<file path="config.mk">
export PLATFORM = asap7
export DESIGN_NAME = serial_subtractor
export DESIGN_NICKNAME = d
export VERILOG_FILES = /design/src/rtl/serial_subtractor.sv
export SDC_FILE = /design/constraint.sdc
export NUM_CORES = 1
export LEC_CHECK = 0
export CELL_PAD_IN_SITES_DETAIL_PLACEMENT = 0
export CELL_PAD_IN_SITES_GLOBAL_PLACEMENT = 1
export CORE_ASPECT_RATIO = 1.5
export CORE_MARGIN = 1.2
export CORE_UTILIZATION = 35
export CORNER = BC
export DETAILED_ROUTE_END_ITERATION = 7
export DONT_BUFFER_PORTS = 1
export GPL_TIMING_DRIVEN = 0
export PLACE_DENSITY_LB_ADDON = 0.15
export SLEW_MARGIN = 20
export SYNTH_ARGS = -nofsm -noshare
export SYNTH_HDL_FRONTEND = slang
export SYNTH_SLANG_ARGS = --single-unit
</file>
<file path="constraint.sdc">
# times in ps, capacitances in fF
create_clock -name clk -period 280 [get_ports clk]
set_input_delay 0 -clock clk [delete_from_list [all_inputs] [get_ports clk]]
set_output_delay 0 -clock clk [all_outputs]
set_load 5 [all_outputs]
</file>
<file path="src/rtl/serial_subtractor.sv">
// ---------------------------------------------------------------------------
// serial_subtractor
//   Bit-serial WIDTH-bit subtractor (diff = a - b), LSB first, one bit per
//   clock. A single full-subtractor cell plus a registered borrow flip-flop.
//   A start/done handshake frames each operation.
//
// Ports
//   clk         rising-edge clock
//   rst         asynchronous, active-high reset
//   start       request; sampled only while ready=1
//   a, b        minuend / subtrahend, captured on the accepted start edge
//   ready       high in IDLE only
//   busy        high in SHIFT
//   done        one-cycle pulse when diff/borrow_out/overflow are valid
//   diff        a - b modulo 2^WIDTH (held until the next completion)
//   borrow_out  final borrow; 1 means a < b unsigned
//   overflow    signed two's-complement overflow of a - b
// ---------------------------------------------------------------------------
module serial_subtractor #(
  parameter int WIDTH = 8,
  parameter int CNT_W = $clog2(WIDTH + 1)
) (
  input  logic             clk,
  input  logic             rst,
  input  logic             start,
  input  logic [WIDTH-1:0] a,
  input  logic [WIDTH-1:0] b,
  output logic             ready,
  output logic             busy,
  output logic             done,
  output logic [WIDTH-1:0] diff,
  output logic             borrow_out,
  output logic             overflow
);

  typedef enum logic [1:0] {
    S_IDLE,
    S_SHIFT,
    S_DONE
  } state_t;

  state_t             r_state;
  logic [WIDTH-1:0]   r_sa;
  logic [WIDTH-1:0]   r_sb;
  logic [WIDTH-2:0]   r_res;     // difference bits produced so far
  logic               r_br;
  logic [CNT_W-1:0]   r_cnt;

  logic               w_a;
  logic               w_b;
  logic               w_d;
  logic               w_br_next;
  logic               w_last;
  logic [WIDTH-1:0]   w_res_next;

  // Full-subtractor cell on the current LSBs of the operand shift registers.
  always_comb begin
    w_a        = r_sa[0];
    w_b        = r_sb[0];
    w_d        = w_a ^ w_b ^ r_br;
    w_br_next  = (~w_a & w_b) | (~(w_a ^ w_b) & r_br);
    w_last     = (r_cnt == CNT_W'(WIDTH - 1));
    w_res_next = {w_d, r_res};
  end

  always_ff @(posedge clk or posedge rst) begin
    if (rst) begin
      r_state    <= S_IDLE;
      r_sa       <= '0;
      r_sb       <= '0;
      r_res      <= '0;
      r_br       <= 1'b0;
      r_cnt      <= '0;
      ready      <= 1'b1;
      busy       <= 1'b0;
      done       <= 1'b0;
      diff       <= '0;
      borrow_out <= 1'b0;
      overflow   <= 1'b0;
    end else begin
      case (r_state)
        S_IDLE: begin
          if (start) begin
            r_sa    <= a;
            r_sb    <= b;
            r_res   <= '0;
            r_br    <= 1'b0;
            r_cnt   <= '0;
            ready   <= 1'b0;
            busy    <= 1'b1;
            r_state <= S_SHIFT;
          end
        end

        S_SHIFT: begin
          r_sa  <= r_sa >> 1;
          r_sb  <= r_sb >> 1;
          r_res <= w_res_next[WIDTH-1:1];
          r_br  <= w_br_next;
          r_cnt <= r_cnt + CNT_W'(1);
          if (w_last) begin
            // On the last bit the operand LSBs are the original MSBs,
            // so the sign bits needed for overflow are w_a / w_b.
            diff       <= w_res_next;
            borrow_out <= w_br_next;
            overflow   <= (w_a != w_b) && (w_d != w_a);
            busy       <= 1'b0;
            done       <= 1'b1;
            r_state    <= S_DONE;
          end
        end

        S_DONE: begin
          done    <= 1'b0;
          ready   <= 1'b1;
          r_state <= S_IDLE;
        end

        default: begin
          busy    <= 1'b0;
          done    <= 1'b0;
          ready   <= 1'b1;
          r_state <= S_IDLE;
        end
      endcase
    end
  end

endmodule

</file>
==> results of run 1 <==
==> synthesized netlist by cell type, drive strengths merged <==
master      n  share of area
DFFASRHQN  43           0.55
INV        39          0.059
OR3        16          0.047
AOI21      15          0.059
OA21       15          0.051
OA211      14          0.055
BUF        13          0.040
NAND2      10          0.029
OAI22       7          0.034
AND3        4          0.012
AO21        4          0.012
OAI21       3          0.012
OR4         3          0.010
AO22        2         0.0088
AND2        1         0.0029
AO221       1         0.0054
AO32        1         0.0039
FA          1         0.0068
NOR2        1         0.0029
OR2         1         0.0029
TIEHI       1         0.0015
==> report_power, final <==
part	total (mW)	internal, mW	switching [mW]
clock network	0.118	0.0477	0.0699
registers	0.474	0.390	0.0839
logic	0.664	0.329	0.335
total	1.26	0.767	0.489
==> worst register-to-register path: cells and delay by family (launching register included) <==
kind / cells / stage delay (ps)
AO/OA/AOI/OAI: 3 / 60
buffers and inverters: 5 / 84
flip-flops: 1 / 40
==> metrics by stage <==
| stage | instances | area (sq um) | utilization |
|---|---|---|---|
| after floorplan | 237 | 31.7 | - |
| after global placement | 319 | 34.1 | 0.413 |
| after detailed placement | 319 | 34.1 | 0.413 |
| after CTS | 388 | 39.3 | 0.476 |
| after global routing | 388 | 39.3 | 0.476 |
| final | 388 | 39.3 | 0.476 |
==> routing by layer <==
| metal | track usage | wire [microns] | vias to the layer above |
|---|---|---|---|
| M2 | 0.105 | 207 | 1193 |
| M5 | 0.0232 | 25 | 0 |
| M3 | 0.121 | 317 | 84 |
| M7 | 0 | 0 | - |
| M6 | 0 | 0 | 0 |
| M4 | 0.0188 | 37 | 21 |
| M1 | - | - | 823 |
==> layout by cell type, fill, tap and decap left out <==
cell type | synthesis | final
OR4x1 | 3 | 3
INVx2 | 1 | 2
AND3x1 | 4 | 4
DFFASRHQNx1 | 43 | 43
NAND2x1 | 10 | 10
OAI21x1 | 3 | 3
OA211x2 | 14 | 14
OR3x1 | 16 | 16
AO32x1 | 1 | 1
INVx1 | 37 | 36
OR2x2 | 1 | 1
OAI22x1 | 7 | 7
AO221x2 | 1 | 1
BUFx2 | 8 | 72
AOI21x1 | 15 | 15
INVx3 | 1 | 1
TIEHIx1 | 1 | 43
OA21x2 | 15 | 15
BUFx3 | 2 | 2
BUFx4 | 0 | 5
BUFx6f | 3 | 3
NOR2x1 | 1 | 1
AO21x1 | 4 | 4
AND2x2 | 1 | 1
FAx1 | 1 | 1
AO22x1 | 2 | 2
==> final timing paths <==
| path | start | end | slack (ps) |
|---|---|---|---|
| hold reg to reg | r_sb[3] | r_sb[3] | 39 |
| setup / recovery | r_state[0] | r_sa[3] | 84 |
| min in group clk | start | ready | 5 |
| hold / removal | rst | ready | 3 |
| max in group asynchronous | rst | r_sa[6] | 217 |
| setup reg to reg | r_state[0] | r_sa[3] | 84 |
==> timing repair <==
item,CTS,global route
hold buffers,63,0
resized for setup,0,0
endpoints found under the hold margin,73,0
==> state kept, by name (all words and copies together) (netlist names) <==
| name | count |
|---|---|
| r_sb | 8 |
| ready | 1 |
| r_br | 1 |
| overflow | 1 |
| busy | 1 |
| r_sa | 8 |
| r_res | 7 |
| r_state | 2 |
| r_cnt | 4 |
| borrow_out | 1 |
| diff | 8 |
| done | 1 |
==> area by class of cell <==
class / count / area share
inverter: 39 / 0.0449
sequential: 43 / 0.415
buffer: 13 / 0.0304
tap: 82 / 0.0609
multi-input combinational: 99 / 0.269
clock buffer: 6 / 0.0148
timing repair buffer: 63 / 0.117
tie: 43 / 0.0479
==> logic make-up (layout without fill, tap and decap cells) <==
| group | after synthesis | count (layout) | synth area share |
|---|---|---|---|
| compound gates | 62 | 62 | 0.240 |
| fa+ha+maj | 1 | 1 | 0.00684 |
| buf+inv | 52 | 121 | 0.0986 |
| flops | 43 | 43 | 0.546 |
| other cells | 1 | 43 | 0.00146 |
| simple gates | 36 | 36 | 0.107 |
==> out/metrics.yaml, run 1 <==
setup_path:
  crit_top_cell: "BUFx2"
  cp_slowest_stage_delay_ps: 40
  cp_top_family: "buffers and inverters"
  crit_path_start_kind: "flip-flop"
  crit_buf_inv: 5
  crit_cells: 8
  ff2ff_path_depth: 8
  cpMaxStageDelayCell: "DFFASRHQNx1"
  path_cells: "BUFx3, INVx2, OA21x2, BUFx2, OA211x2, BUFx2, AOI21x1, BUFx2"
  critPathCaptureType: "flip-flop"
  worstSetupPathType: "reg2reg"
  cp.arrival_ps: 226
  required_ps: 310
  worstPathMaxFanout: 10
sta:
  tns_ps: 0
  fin_crit_ps: 196
  slew_headroom: 0.571
  setup_viol: 0
  period_share: 0.701
  hold_viol_final: 0
  worst_slack_ps: 83.8
  drv_slew: 0
  worstMarginPinSlew_ps: 137
  skew_ps: 2.27
  fmax_mhz: 5100
  rsz0062_at_grt: "false"
  hold_slack_ps: 2.51
finish:
  syn_to_final_growth_pct: 31.5
  multi_input_area_sq_um: 10.6
  antenna_cells: 0
  register_area_sq_um: 16.3
  fill_cells: 459
  layout-drive-gt1-share: 0.382
  nNetsFinal: 327
pwr:
  ir_drop_uv: 5520
  total_power_mw: 1.26
  power_density_mw_per_mm2: 32000
  p_leak_nw: 16.5
synthesis:
  syn_area_sq_um: 29.9
  yosysWarnings: 1
  ys_seq_area_frac: 0.546
  synth_cells: 195
  ys_seq_elements: 43
  synth.distinct_cells: 25
  syn_area_per_cell_sq_um: 0.153
die:
  die_area_sq_um: 136
  dieWidth_microns: 9.94
  io_pins: 32
  initial_core_util: 0.362
  core_sq_um: 82.5
  die_y_microns: 13.7
  core.rowCount: 41
placement:
  gp_congestion: 0.510
  pre_cts_slack_ps: 96.1
  dp_hpwl_microns: 387
  numPortBuffers: 0
route:
  wl_microns: 588
  drtAntennaViolNets: 0
  num_vias: 2121
  drc: 0
  drtIter0Drc: 48
  dr.pass1.iters: 2
  via_per_inst: 5.47
  wl_per_cell_microns: 1.52
clock_network:
  tritoncts: "done"
  postCtsSetupRepairBufs: 0
  cts_max_path_buffers: 2
  htree_levels: 2
  cts_sinks: 43
  root_buffer: "BUFx4"
  numCtsBuffers: 5
  clkSlewWorstSetupHoldPaths_ps: 17
  clk_latency_ps: 42
grt:
  grt_max_degree: 43
  grt_pass1_vias: 2070
  grt_pass1_wl_microns: 958
  grt_usage: 0.0552
  grt_overflow: 0
job:
  drv_cap: 0
status:
  status: "finished, final reports clean"
hold_path:
  hp-class: "in2async"
Note: power is estimated with default switching activity, not from simulation.
==> run 2, diff against run 1 <==
--- a/config.mk
+++ b/config.mk
@@ -5,6 +5,7 @@
 export SDC_FILE = /design/constraint.sdc
 export NUM_CORES = 1
 export LEC_CHECK = 0
+export ABC_AREA = 1
 export CELL_PAD_IN_SITES_DETAIL_PLACEMENT = 0
 export CELL_PAD_IN_SITES_GLOBAL_PLACEMENT = 1
 export CORE_ASPECT_RATIO = 1.5
==> constraint.sdc (replaced) <==
# times in ps, capacitances in fF
create_clock -name clk -period 190 [get_ports clk]
set_input_delay 0 -clock clk [delete_from_list [all_inputs] [get_ports clk]]
set_output_delay 0 -clock clk [all_outputs]
set_load 5 [all_outputs]
==> run 2 against run 1 <==
Utilization about the same. Setup slack worse by 66 ps. Design area rose by 10%. Area after synthesis grew 9.0%. Cell count rose by 7.5%. Maximum frequency grew 14%. Sequential power grew 40%. Routed wire length rose by 2.4%. Clock-buffer cell count rose by 1. Sequential cell count stayed put. Critical path depth down 1. Die area grew 7.1%. Largest cell class unchanged. Largest power group unchanged.
==> out/metrics.yaml, run 2 <==
setup_path:
  cp_top_family: "buffers and inverters"  # unchanged
  cp.arrival_ps: 202  # was 226 ps
  required_ps: 220  # was 310 ps
  crit_top_cell: "BUFx2"  # unchanged
  critPathCaptureType: "flip-flop"  # unchanged
  cpMaxStageDelayCell: "DFFASRHQNx1"  # unchanged
  path_cells: "BUFx6f, NAND2x2, BUFx2, NAND2x1, BUFx2, AOI21x1, BUFx2"  # was BUFx3, INVx2, OA21x2, BUFx2, OA211x2, BUFx2, AOI21x1, BUFx2
  crit_buf_inv: 4  # was 5
  crit_path_start_kind: "flip-flop"  # unchanged
  worstPathMaxFanout: 10  # unchanged
  cp_slowest_stage_delay_ps: 44  # was 40 ps
  worstSetupPathType: "reg2reg"  # unchanged
grt:
  grt_pass1_wl_microns: 1000  # was 958 microns
  grt_pass1_vias: 2200  # was 2,070
  grt_usage: 0.0545  # was 0.0552
  grt_overflow: 0  # unchanged
  grt_max_degree: 43  # unchanged
clock_network:
  clkSlewWorstSetupHoldPaths_ps: 18  # was 17 ps
  cts_sinks: 43  # unchanged
  tritoncts: "done"  # unchanged
  cts_resized: 0  # unchanged
  htree_levels: 2  # unchanged
  numCtsBuffers: 5  # unchanged
  cts_max_path_buffers: 2  # unchanged
  clk_latency_ps: 42  # about the same
  root_buffer: "BUFx4"  # unchanged
hold_path:
  hp-class: "in2async"  # unchanged
placement:
  dp_hpwl_microns: 394  # was 387 microns
  numPortBuffers: 0  # unchanged
  placed_cells: 336  # was 319
  gp_congestion: 0.522  # was 0.510
finish:
  layout-drive-gt1-share: 0.350  # was 0.382
  final_common_cell: "BUFx2"  # unchanged
  syn_to_final_growth_pct: 33.0  # was 31.5%
  final_util: 0.476  # about the same
  antenna_cells: 0  # unchanged
  layout_common_cells: "BUFx2, DFFASRHQNx1, TIEHIx1, NOR2x1, INVx1"  # was BUFx2, DFFASRHQNx1, TIEHIx1, INVx1, OR3x1
  layout.cells.non_filler: 417  # was 388
  nNetsFinal: 351  # was 327
  largestRegisters: "diff: 8 flops, r_sa: 8 flops, r_sb: 8 flops"  # unchanged
sta:
  setup_viol: 0  # unchanged
  fmax_mhz: 5820  # was 5100 MHz
  worstMarginPinSlew_ps: 138  # was 137 ps
  hold_viol_final: 0  # unchanged
  fin_crit_ps: 172  # was 196 ps
  rsz0062_at_grt: "false"  # unchanged
  tns_ps: 0  # unchanged
  drv_slew: 0  # unchanged
  slew_headroom: 0.569  # was 0.571
  skew_ps: 2.00  # was 2.27 ps
  period_share: 0.904  # was 0.701
  hold_slack_ps: 1.98  # was 2.51 ps
pwr:
  power_density_mw_per_mm2: 45600  # was 32,000 mW/mm^2
  total_power_mw: 1.97  # was 1.26 mW
  ir_drop_uv: 9760  # was 5520 uV
  p_leak_nw: 20.2  # was 16.5 nW
synthesis:
  syn_area_per_cell_sq_um: 0.157  # was 0.153 sq um
  ys_seq_area_frac: 0.501  # was 0.546
  synthSimpleGateAreaFrac: 0.200  # was 0.107
  async_flop_share: 1.00  # unchanged
  synth_cells: 208  # was 195
  ys_top_cells_by_area: "DFFASRHQNx1, NOR2x1, OAI21x1, AOI21x1, NAND2x1"  # was DFFASRHQNx1, AOI21x1, OA211x2, INVx1, OA21x2
  synthFlopType: "DFFASRHQNx1"  # unchanged
  synth.distinct_cells: 26  # was 25
  syn_area_sq_um: 32.6  # was 29.9 sq um
  netlist.top_cell.by_area: "DFFASRHQNx1"  # unchanged
  synth.top_cell.area_share: 0.501  # was 0.546
  synth_comb_area_leader: "compound AO/OA/AOI/OAI gates"  # unchanged
  netlist_top_cells_count: "DFFASRHQNx1, NOR2x1, INVx1"  # was DFFASRHQNx1, INVx1, OR3x1
  ys_seq_elements: 43  # unchanged
  synthAdderAreaFrac: 0.00627  # was 0.00684
  synth_most_common_cell: "DFFASRHQNx1"  # unchanged
  synth-xor-area-share: 0.00493  # was 0
  yosysWarnings: 1  # unchanged
  synth_compound_area_frac: 0.201  # was 0.240
status:
  status: "finished, final reports clean"  # unchanged
route:
  drc: 0  # unchanged
  via_per_inst: 5.09  # was 5.47
  drtIter0Drc: 2  # was 48
  wl_per_cell_microns: 1.44  # was 1.52 microns
  num_vias: 2123  # was 2,121
  wl_m4_microns: 34  # was 37 microns
  dr.pass1.iters: 3  # was 2
  wl_m2_microns: 220  # was 207 microns
  drtAntennaViolNets: 0  # unchanged
  wl_microns: 602  # was 588 microns
  dr_wl_m3_microns: 327  # was 317 microns
die:
  initial_core_util: 0.358  # was 0.362
  dieWidth_microns: 10.3  # was 9.94 microns
  die_y_microns: 14.2  # was 13.7 microns
  die_area_sq_um: 146  # was 136 sq um
  core_sq_um: 90.9  # was 82.5 sq um
  io_pins: 32  # unchanged
  core.rowCount: 43  # was 41
job:
  drv_cap: 0  # unchanged
-- run 2: timing repair --
action,in CTS,in global routing
setup buffers,0,1
hold buffers,73,0
setup endpoints to repair,0,1
hold endpoints to repair,73,0
-- run 2: through the flow --
step                      worst slack, ps  area, sq um
after global routing                 10.3         43.3
after CTS                            7.40         43.2
final                                18.2         43.3
after global placement               30.7         36.9
after floorplan                      40.1         34.4
after detailed placement             29.9         36.9
-- run 2: final timing paths --
path | slack (ps) | to | startpoint | depth (start not counted)
setup / recovery | 18 | r_sb[1] | r_state[1] | 7
hold / removal | 2 | ready | rst | 6
setup reg to reg | 18 | r_sb[1] | r_state[1] | 7
hold reg to reg | 38 | done | done | 1
max in group asynchronous | 125 | r_cnt[2] | rst | 6
min in group clk | 4 | r_sb[7] | b[7] | 5
-- run 2: where the power goes --
group	switching (mW)	total (mW)	internal, mW
Combinational	0.613	1.08	0.464
Clock	0.109	0.231	0.122
Sequential	0.124	0.665	0.541
Total	0.846	1.97	1.13
-- run 2: layout make-up --
type / count / area [sq um]
multi-input cells: 126 / 13.4
tie cells: 43 / 1.88
flip-flops and latches: 43 / 16.3
clock buffers: 7 / 0.919
fillers: 496 / 47.6
plain buffers: 10 / 1.53
repair buffers: 74 / 5.47
inverters: 28 / 1.30
well taps: 86 / 2.51
-- run 2: logic make-up after synthesis --
family / after synthesis
other: 1
and+or+nand+nor: 70
AOI/OAI and AO/OA: 54
buffers and inverters: 38
adders and majority gates: 1
xor gates and xnor gates: 1
DFF: 43
-- run 2: metal layers --
metal  global-route usage  up-vias  share of wire
M2                 0.0989     1184           0.37
M1                      -      852              -
M6                      0        0              0
M7                      0        -              0
M5                 0.0189        0          0.033
M3                  0.127       65           0.54
M4                 0.0189       22          0.056
-- run 2: worst register-to-register path, stage delays in order, from the launching register on --
cell,delay [ps]
DFFASRHQNx1,44
BUFx6f,18
NAND2x2,15
BUFx2,31
NAND2x1,15
BUFx2,16
AOI21x1,7
BUFx2,13
==> run 3, diff against run 2 <==
--- a/config.mk
+++ b/config.mk
@@ -5,7 +5,6 @@
 export SDC_FILE = /design/constraint.sdc
 export NUM_CORES = 1
 export LEC_CHECK = 0
-export ABC_AREA = 1
 export CELL_PAD_IN_SITES_DETAIL_PLACEMENT = 0
 export CELL_PAD_IN_SITES_GLOBAL_PLACEMENT = 1
 export CORE_ASPECT_RATIO = 1.5
==> run 3 against run 2 <==
Routed wire length down 1.5%. Sequential power up 4.7%. Largest power group unchanged. Largest cell class unchanged. Clock skew up 0.23 ps. Utilization about the same.
==> out/metrics.yaml, run 3 (synthesis gave the netlist of run 1 again) <==
status:
  status: "finished, final reports clean"  # unchanged
sta:
  period_share: 0.974  # was 0.904
  fmax_mhz: 5400  # was 5820 MHz
  drv_slew: 0  # unchanged
  worstMarginPinSlew_ps: 137  # was 138 ps
  rsz0062_at_grt: "false"  # unchanged
  slew_headroom: 0.571  # was 0.569
  fin_crit_ps: 185  # was 172 ps
  skew_ps: 2.23  # was 2.00 ps
  hold_viol_final: 0  # unchanged
  setup_viol: 0  # unchanged
  tns_ps: 0  # unchanged
clock_network:
  clkSlewWorstSetupHoldPaths_ps: 17  # was 18 ps
  clk_latency_ps: 42  # about the same
  htree_levels: 2  # unchanged
  numCtsBuffers: 5  # unchanged
  root_buffer: "BUFx4"  # unchanged
  tritoncts: "done"  # unchanged
  cts_sinks: 43  # unchanged
  cts_max_path_buffers: 2  # unchanged
setup_path:
  rr_endpoint: "r_cnt[3]"  # was r_sb[1]
  cp.arrival_ps: 214  # was 202 ps
  critPathCaptureType: "flip-flop"  # unchanged
  rrSetupSlack_ps: 5  # was 18 ps
  crit_top_cell: "BUFx6f"  # was BUFx2
  path_cells: "BUFx6f, OR3x1, OR4x1, INVx3, BUFx6f, AO221x2"  # was BUFx6f, NAND2x2, BUFx2, NAND2x1, BUFx2, AOI21x1, BUFx2
  worstSetupPathType: "reg2reg"  # unchanged
  crit_path_start_kind: "flip-flop"  # unchanged
  ff2ff_path_depth: 6  # was 7
  required_ps: 219  # was 220 ps
  cpMaxStageDelayCell: "DFFASRHQNx1"  # unchanged
  r2r_start: "r_cnt[0]"  # was r_state[1]
  worstPathMaxFanout: 10  # unchanged
  cp_slowest_stage_delay_ps: 44  # about the same
finish:
  layout_common_cells: "BUFx2, DFFASRHQNx1, TIEHIx1, INVx1, OR3x1"  # was BUFx2, DFFASRHQNx1, TIEHIx1, NOR2x1, INVx1
  final_util: 0.477  # was 0.476
  layout.cells.non_filler: 388  # was 417
  layout-drive-gt1-share: 0.382  # was 0.350
  register_area_sq_um: 16.3  # unchanged
  antenna_cells: 0  # unchanged
  final_common_cell: "BUFx2"  # unchanged
  fill_cells: 447  # was 496
  nNetsFinal: 327  # was 351
  multi_input_area_sq_um: 10.6  # was 13.4 sq um
  design_area_sq_um: 39.3  # was 43.3 sq um
  syn_to_final_growth_pct: 31.7  # was 33.0%
  largestRegisters: "diff: 8 flops, r_sa: 8 flops, r_sb: 8 flops"  # unchanged
grt:
  m4_usage: 0.0190  # was 0.0189
  grt_max_degree: 43  # unchanged
  grt_usage: 0.0555  # was 0.0545
  m3_usage: 0.123  # was 0.127
  grt_overflow: 0  # unchanged
  use_m2: 0.104  # was 0.0989
  grt_pass1_vias: 2064  # was 2,200
  grt_pass1_wl_microns: 964  # was 1000 microns
  top_usage_layer: "M3"  # unchanged
pwr:
  p_leak_nw: 16.6  # was 20.2 nW
  power_density_mw_per_mm2: 45800  # was 45,600 mW/mm^2
  ir_drop_uv: 8110  # was 9760 uV
route:
  drc: 0  # unchanged
  wl_per_cell_microns: 1.53  # was 1.44 microns
  wl_m2_microns: 210  # was 220 microns
  dr.pass1.iters: 2  # was 3
  num_vias: 2148  # was 2,123
  wl_m4_microns: 37  # was 34 microns
  drtAntennaViolNets: 0  # unchanged
  wl_microns: 593  # was 602 microns
  via_per_inst: 5.54  # was 5.09
  drtIter0Drc: 51  # was 2
  dr_wl_m3_microns: 319  # was 327 microns
die:
  die_area_sq_um: 136  # was 146 sq um
  initial_core_util: 0.362  # was 0.358
  io_pins: 32  # unchanged
  core_sq_um: 82.5  # was 90.9 sq um
  core.rowCount: 41  # was 43
  die_y_microns: 13.7  # was 14.2 microns
  dieWidth_microns: 9.94  # was 10.3 microns
placement:
  dp_hpwl_microns: 387  # was 394 microns
  numPortBuffers: 0  # unchanged
  gp_congestion: 0.510  # was 0.522
  placed_cells: 319  # was 336
  place_area_sq_um: 34.1  # was 36.9 sq um
job:
  drv_cap: 0  # unchanged
hold_path:
  hp-class: "in2async"  # unchanged
## run 3: power by group
part | internal [mW] | leakage, nW | switching (mW) | total (mW)
combinational | 0.447 | 11.2 | 0.485 | 0.932
clock | 0.0703 | 0.424 | 0.103 | 0.173
sequential | 0.575 | 4.94 | 0.121 | 0.696
## run 3: final cells by class
| cell class | instances | area share |
|---|---|---|
| Clock buffer | 6 | 0.0148 |
| Tie cell | 43 | 0.0478 |
| Buffer | 13 | 0.0308 |
| Tap cell | 82 | 0.0608 |
| Sequential cell | 43 | 0.415 |
| Timing Repair Buffer | 63 | 0.118 |
| Multi-Input combinational cell | 99 | 0.269 |
| Inverter | 39 | 0.0449 |
## run 3: timing repair
action                                  in CTS  in global routing
hold buffers                                61                  0
endpoints found under the setup margin       0                 11
endpoints found under the hold margin       73                  0
setup buffers                                0                  2
resized for setup                            0                  1
## run 3: worst max path at each step
stage	start	to	slack, ps	cells after the start
6_report	r_cnt[0]	r_cnt[3]	5	6
5_1_grt	r_state[0]	r_sa[1]	0.1	7
4_1_cts	r_cnt[1]	r_cnt[3]	3	5
3_5_place_dp	r_cnt[1]	r_cnt[3]	6	5
3_3_place_gp	r_cnt[1]	r_cnt[3]	6	5
2_1_floorplan	r_cnt[1]	r_cnt[3]	16	5
## run 3: worst max-delay path, delay by kind of cell (launching register included)
family | cells | cell delay (ps)
AO/OA/AOI/OAI | 1 | 18
flip-flops | 1 | 44
AND/OR/NAND/NOR | 2 | 58
buffers and inverters | 3 | 47
## run 3: layer usage
layer  vias to the layer above  share of wire
M2                        1222           0.35
M3                          82           0.54
M5                           0          0.042
M6                           0              0
M7                           -              0
M4                          21          0.062
M1                         823              -
## run 3: stage by stage
stage,total power [mW],hold slack [ps],setup WS (ps)
final,1.80,3.18,4.87
after detailed placement,1.55,4.02,6.07
after global placement,1.55,4.03,5.80
after CTS,1.80,1.84,2.69
after floorplan,1.47,3.73,16.3
after global routing,1.87,1.59,0.135
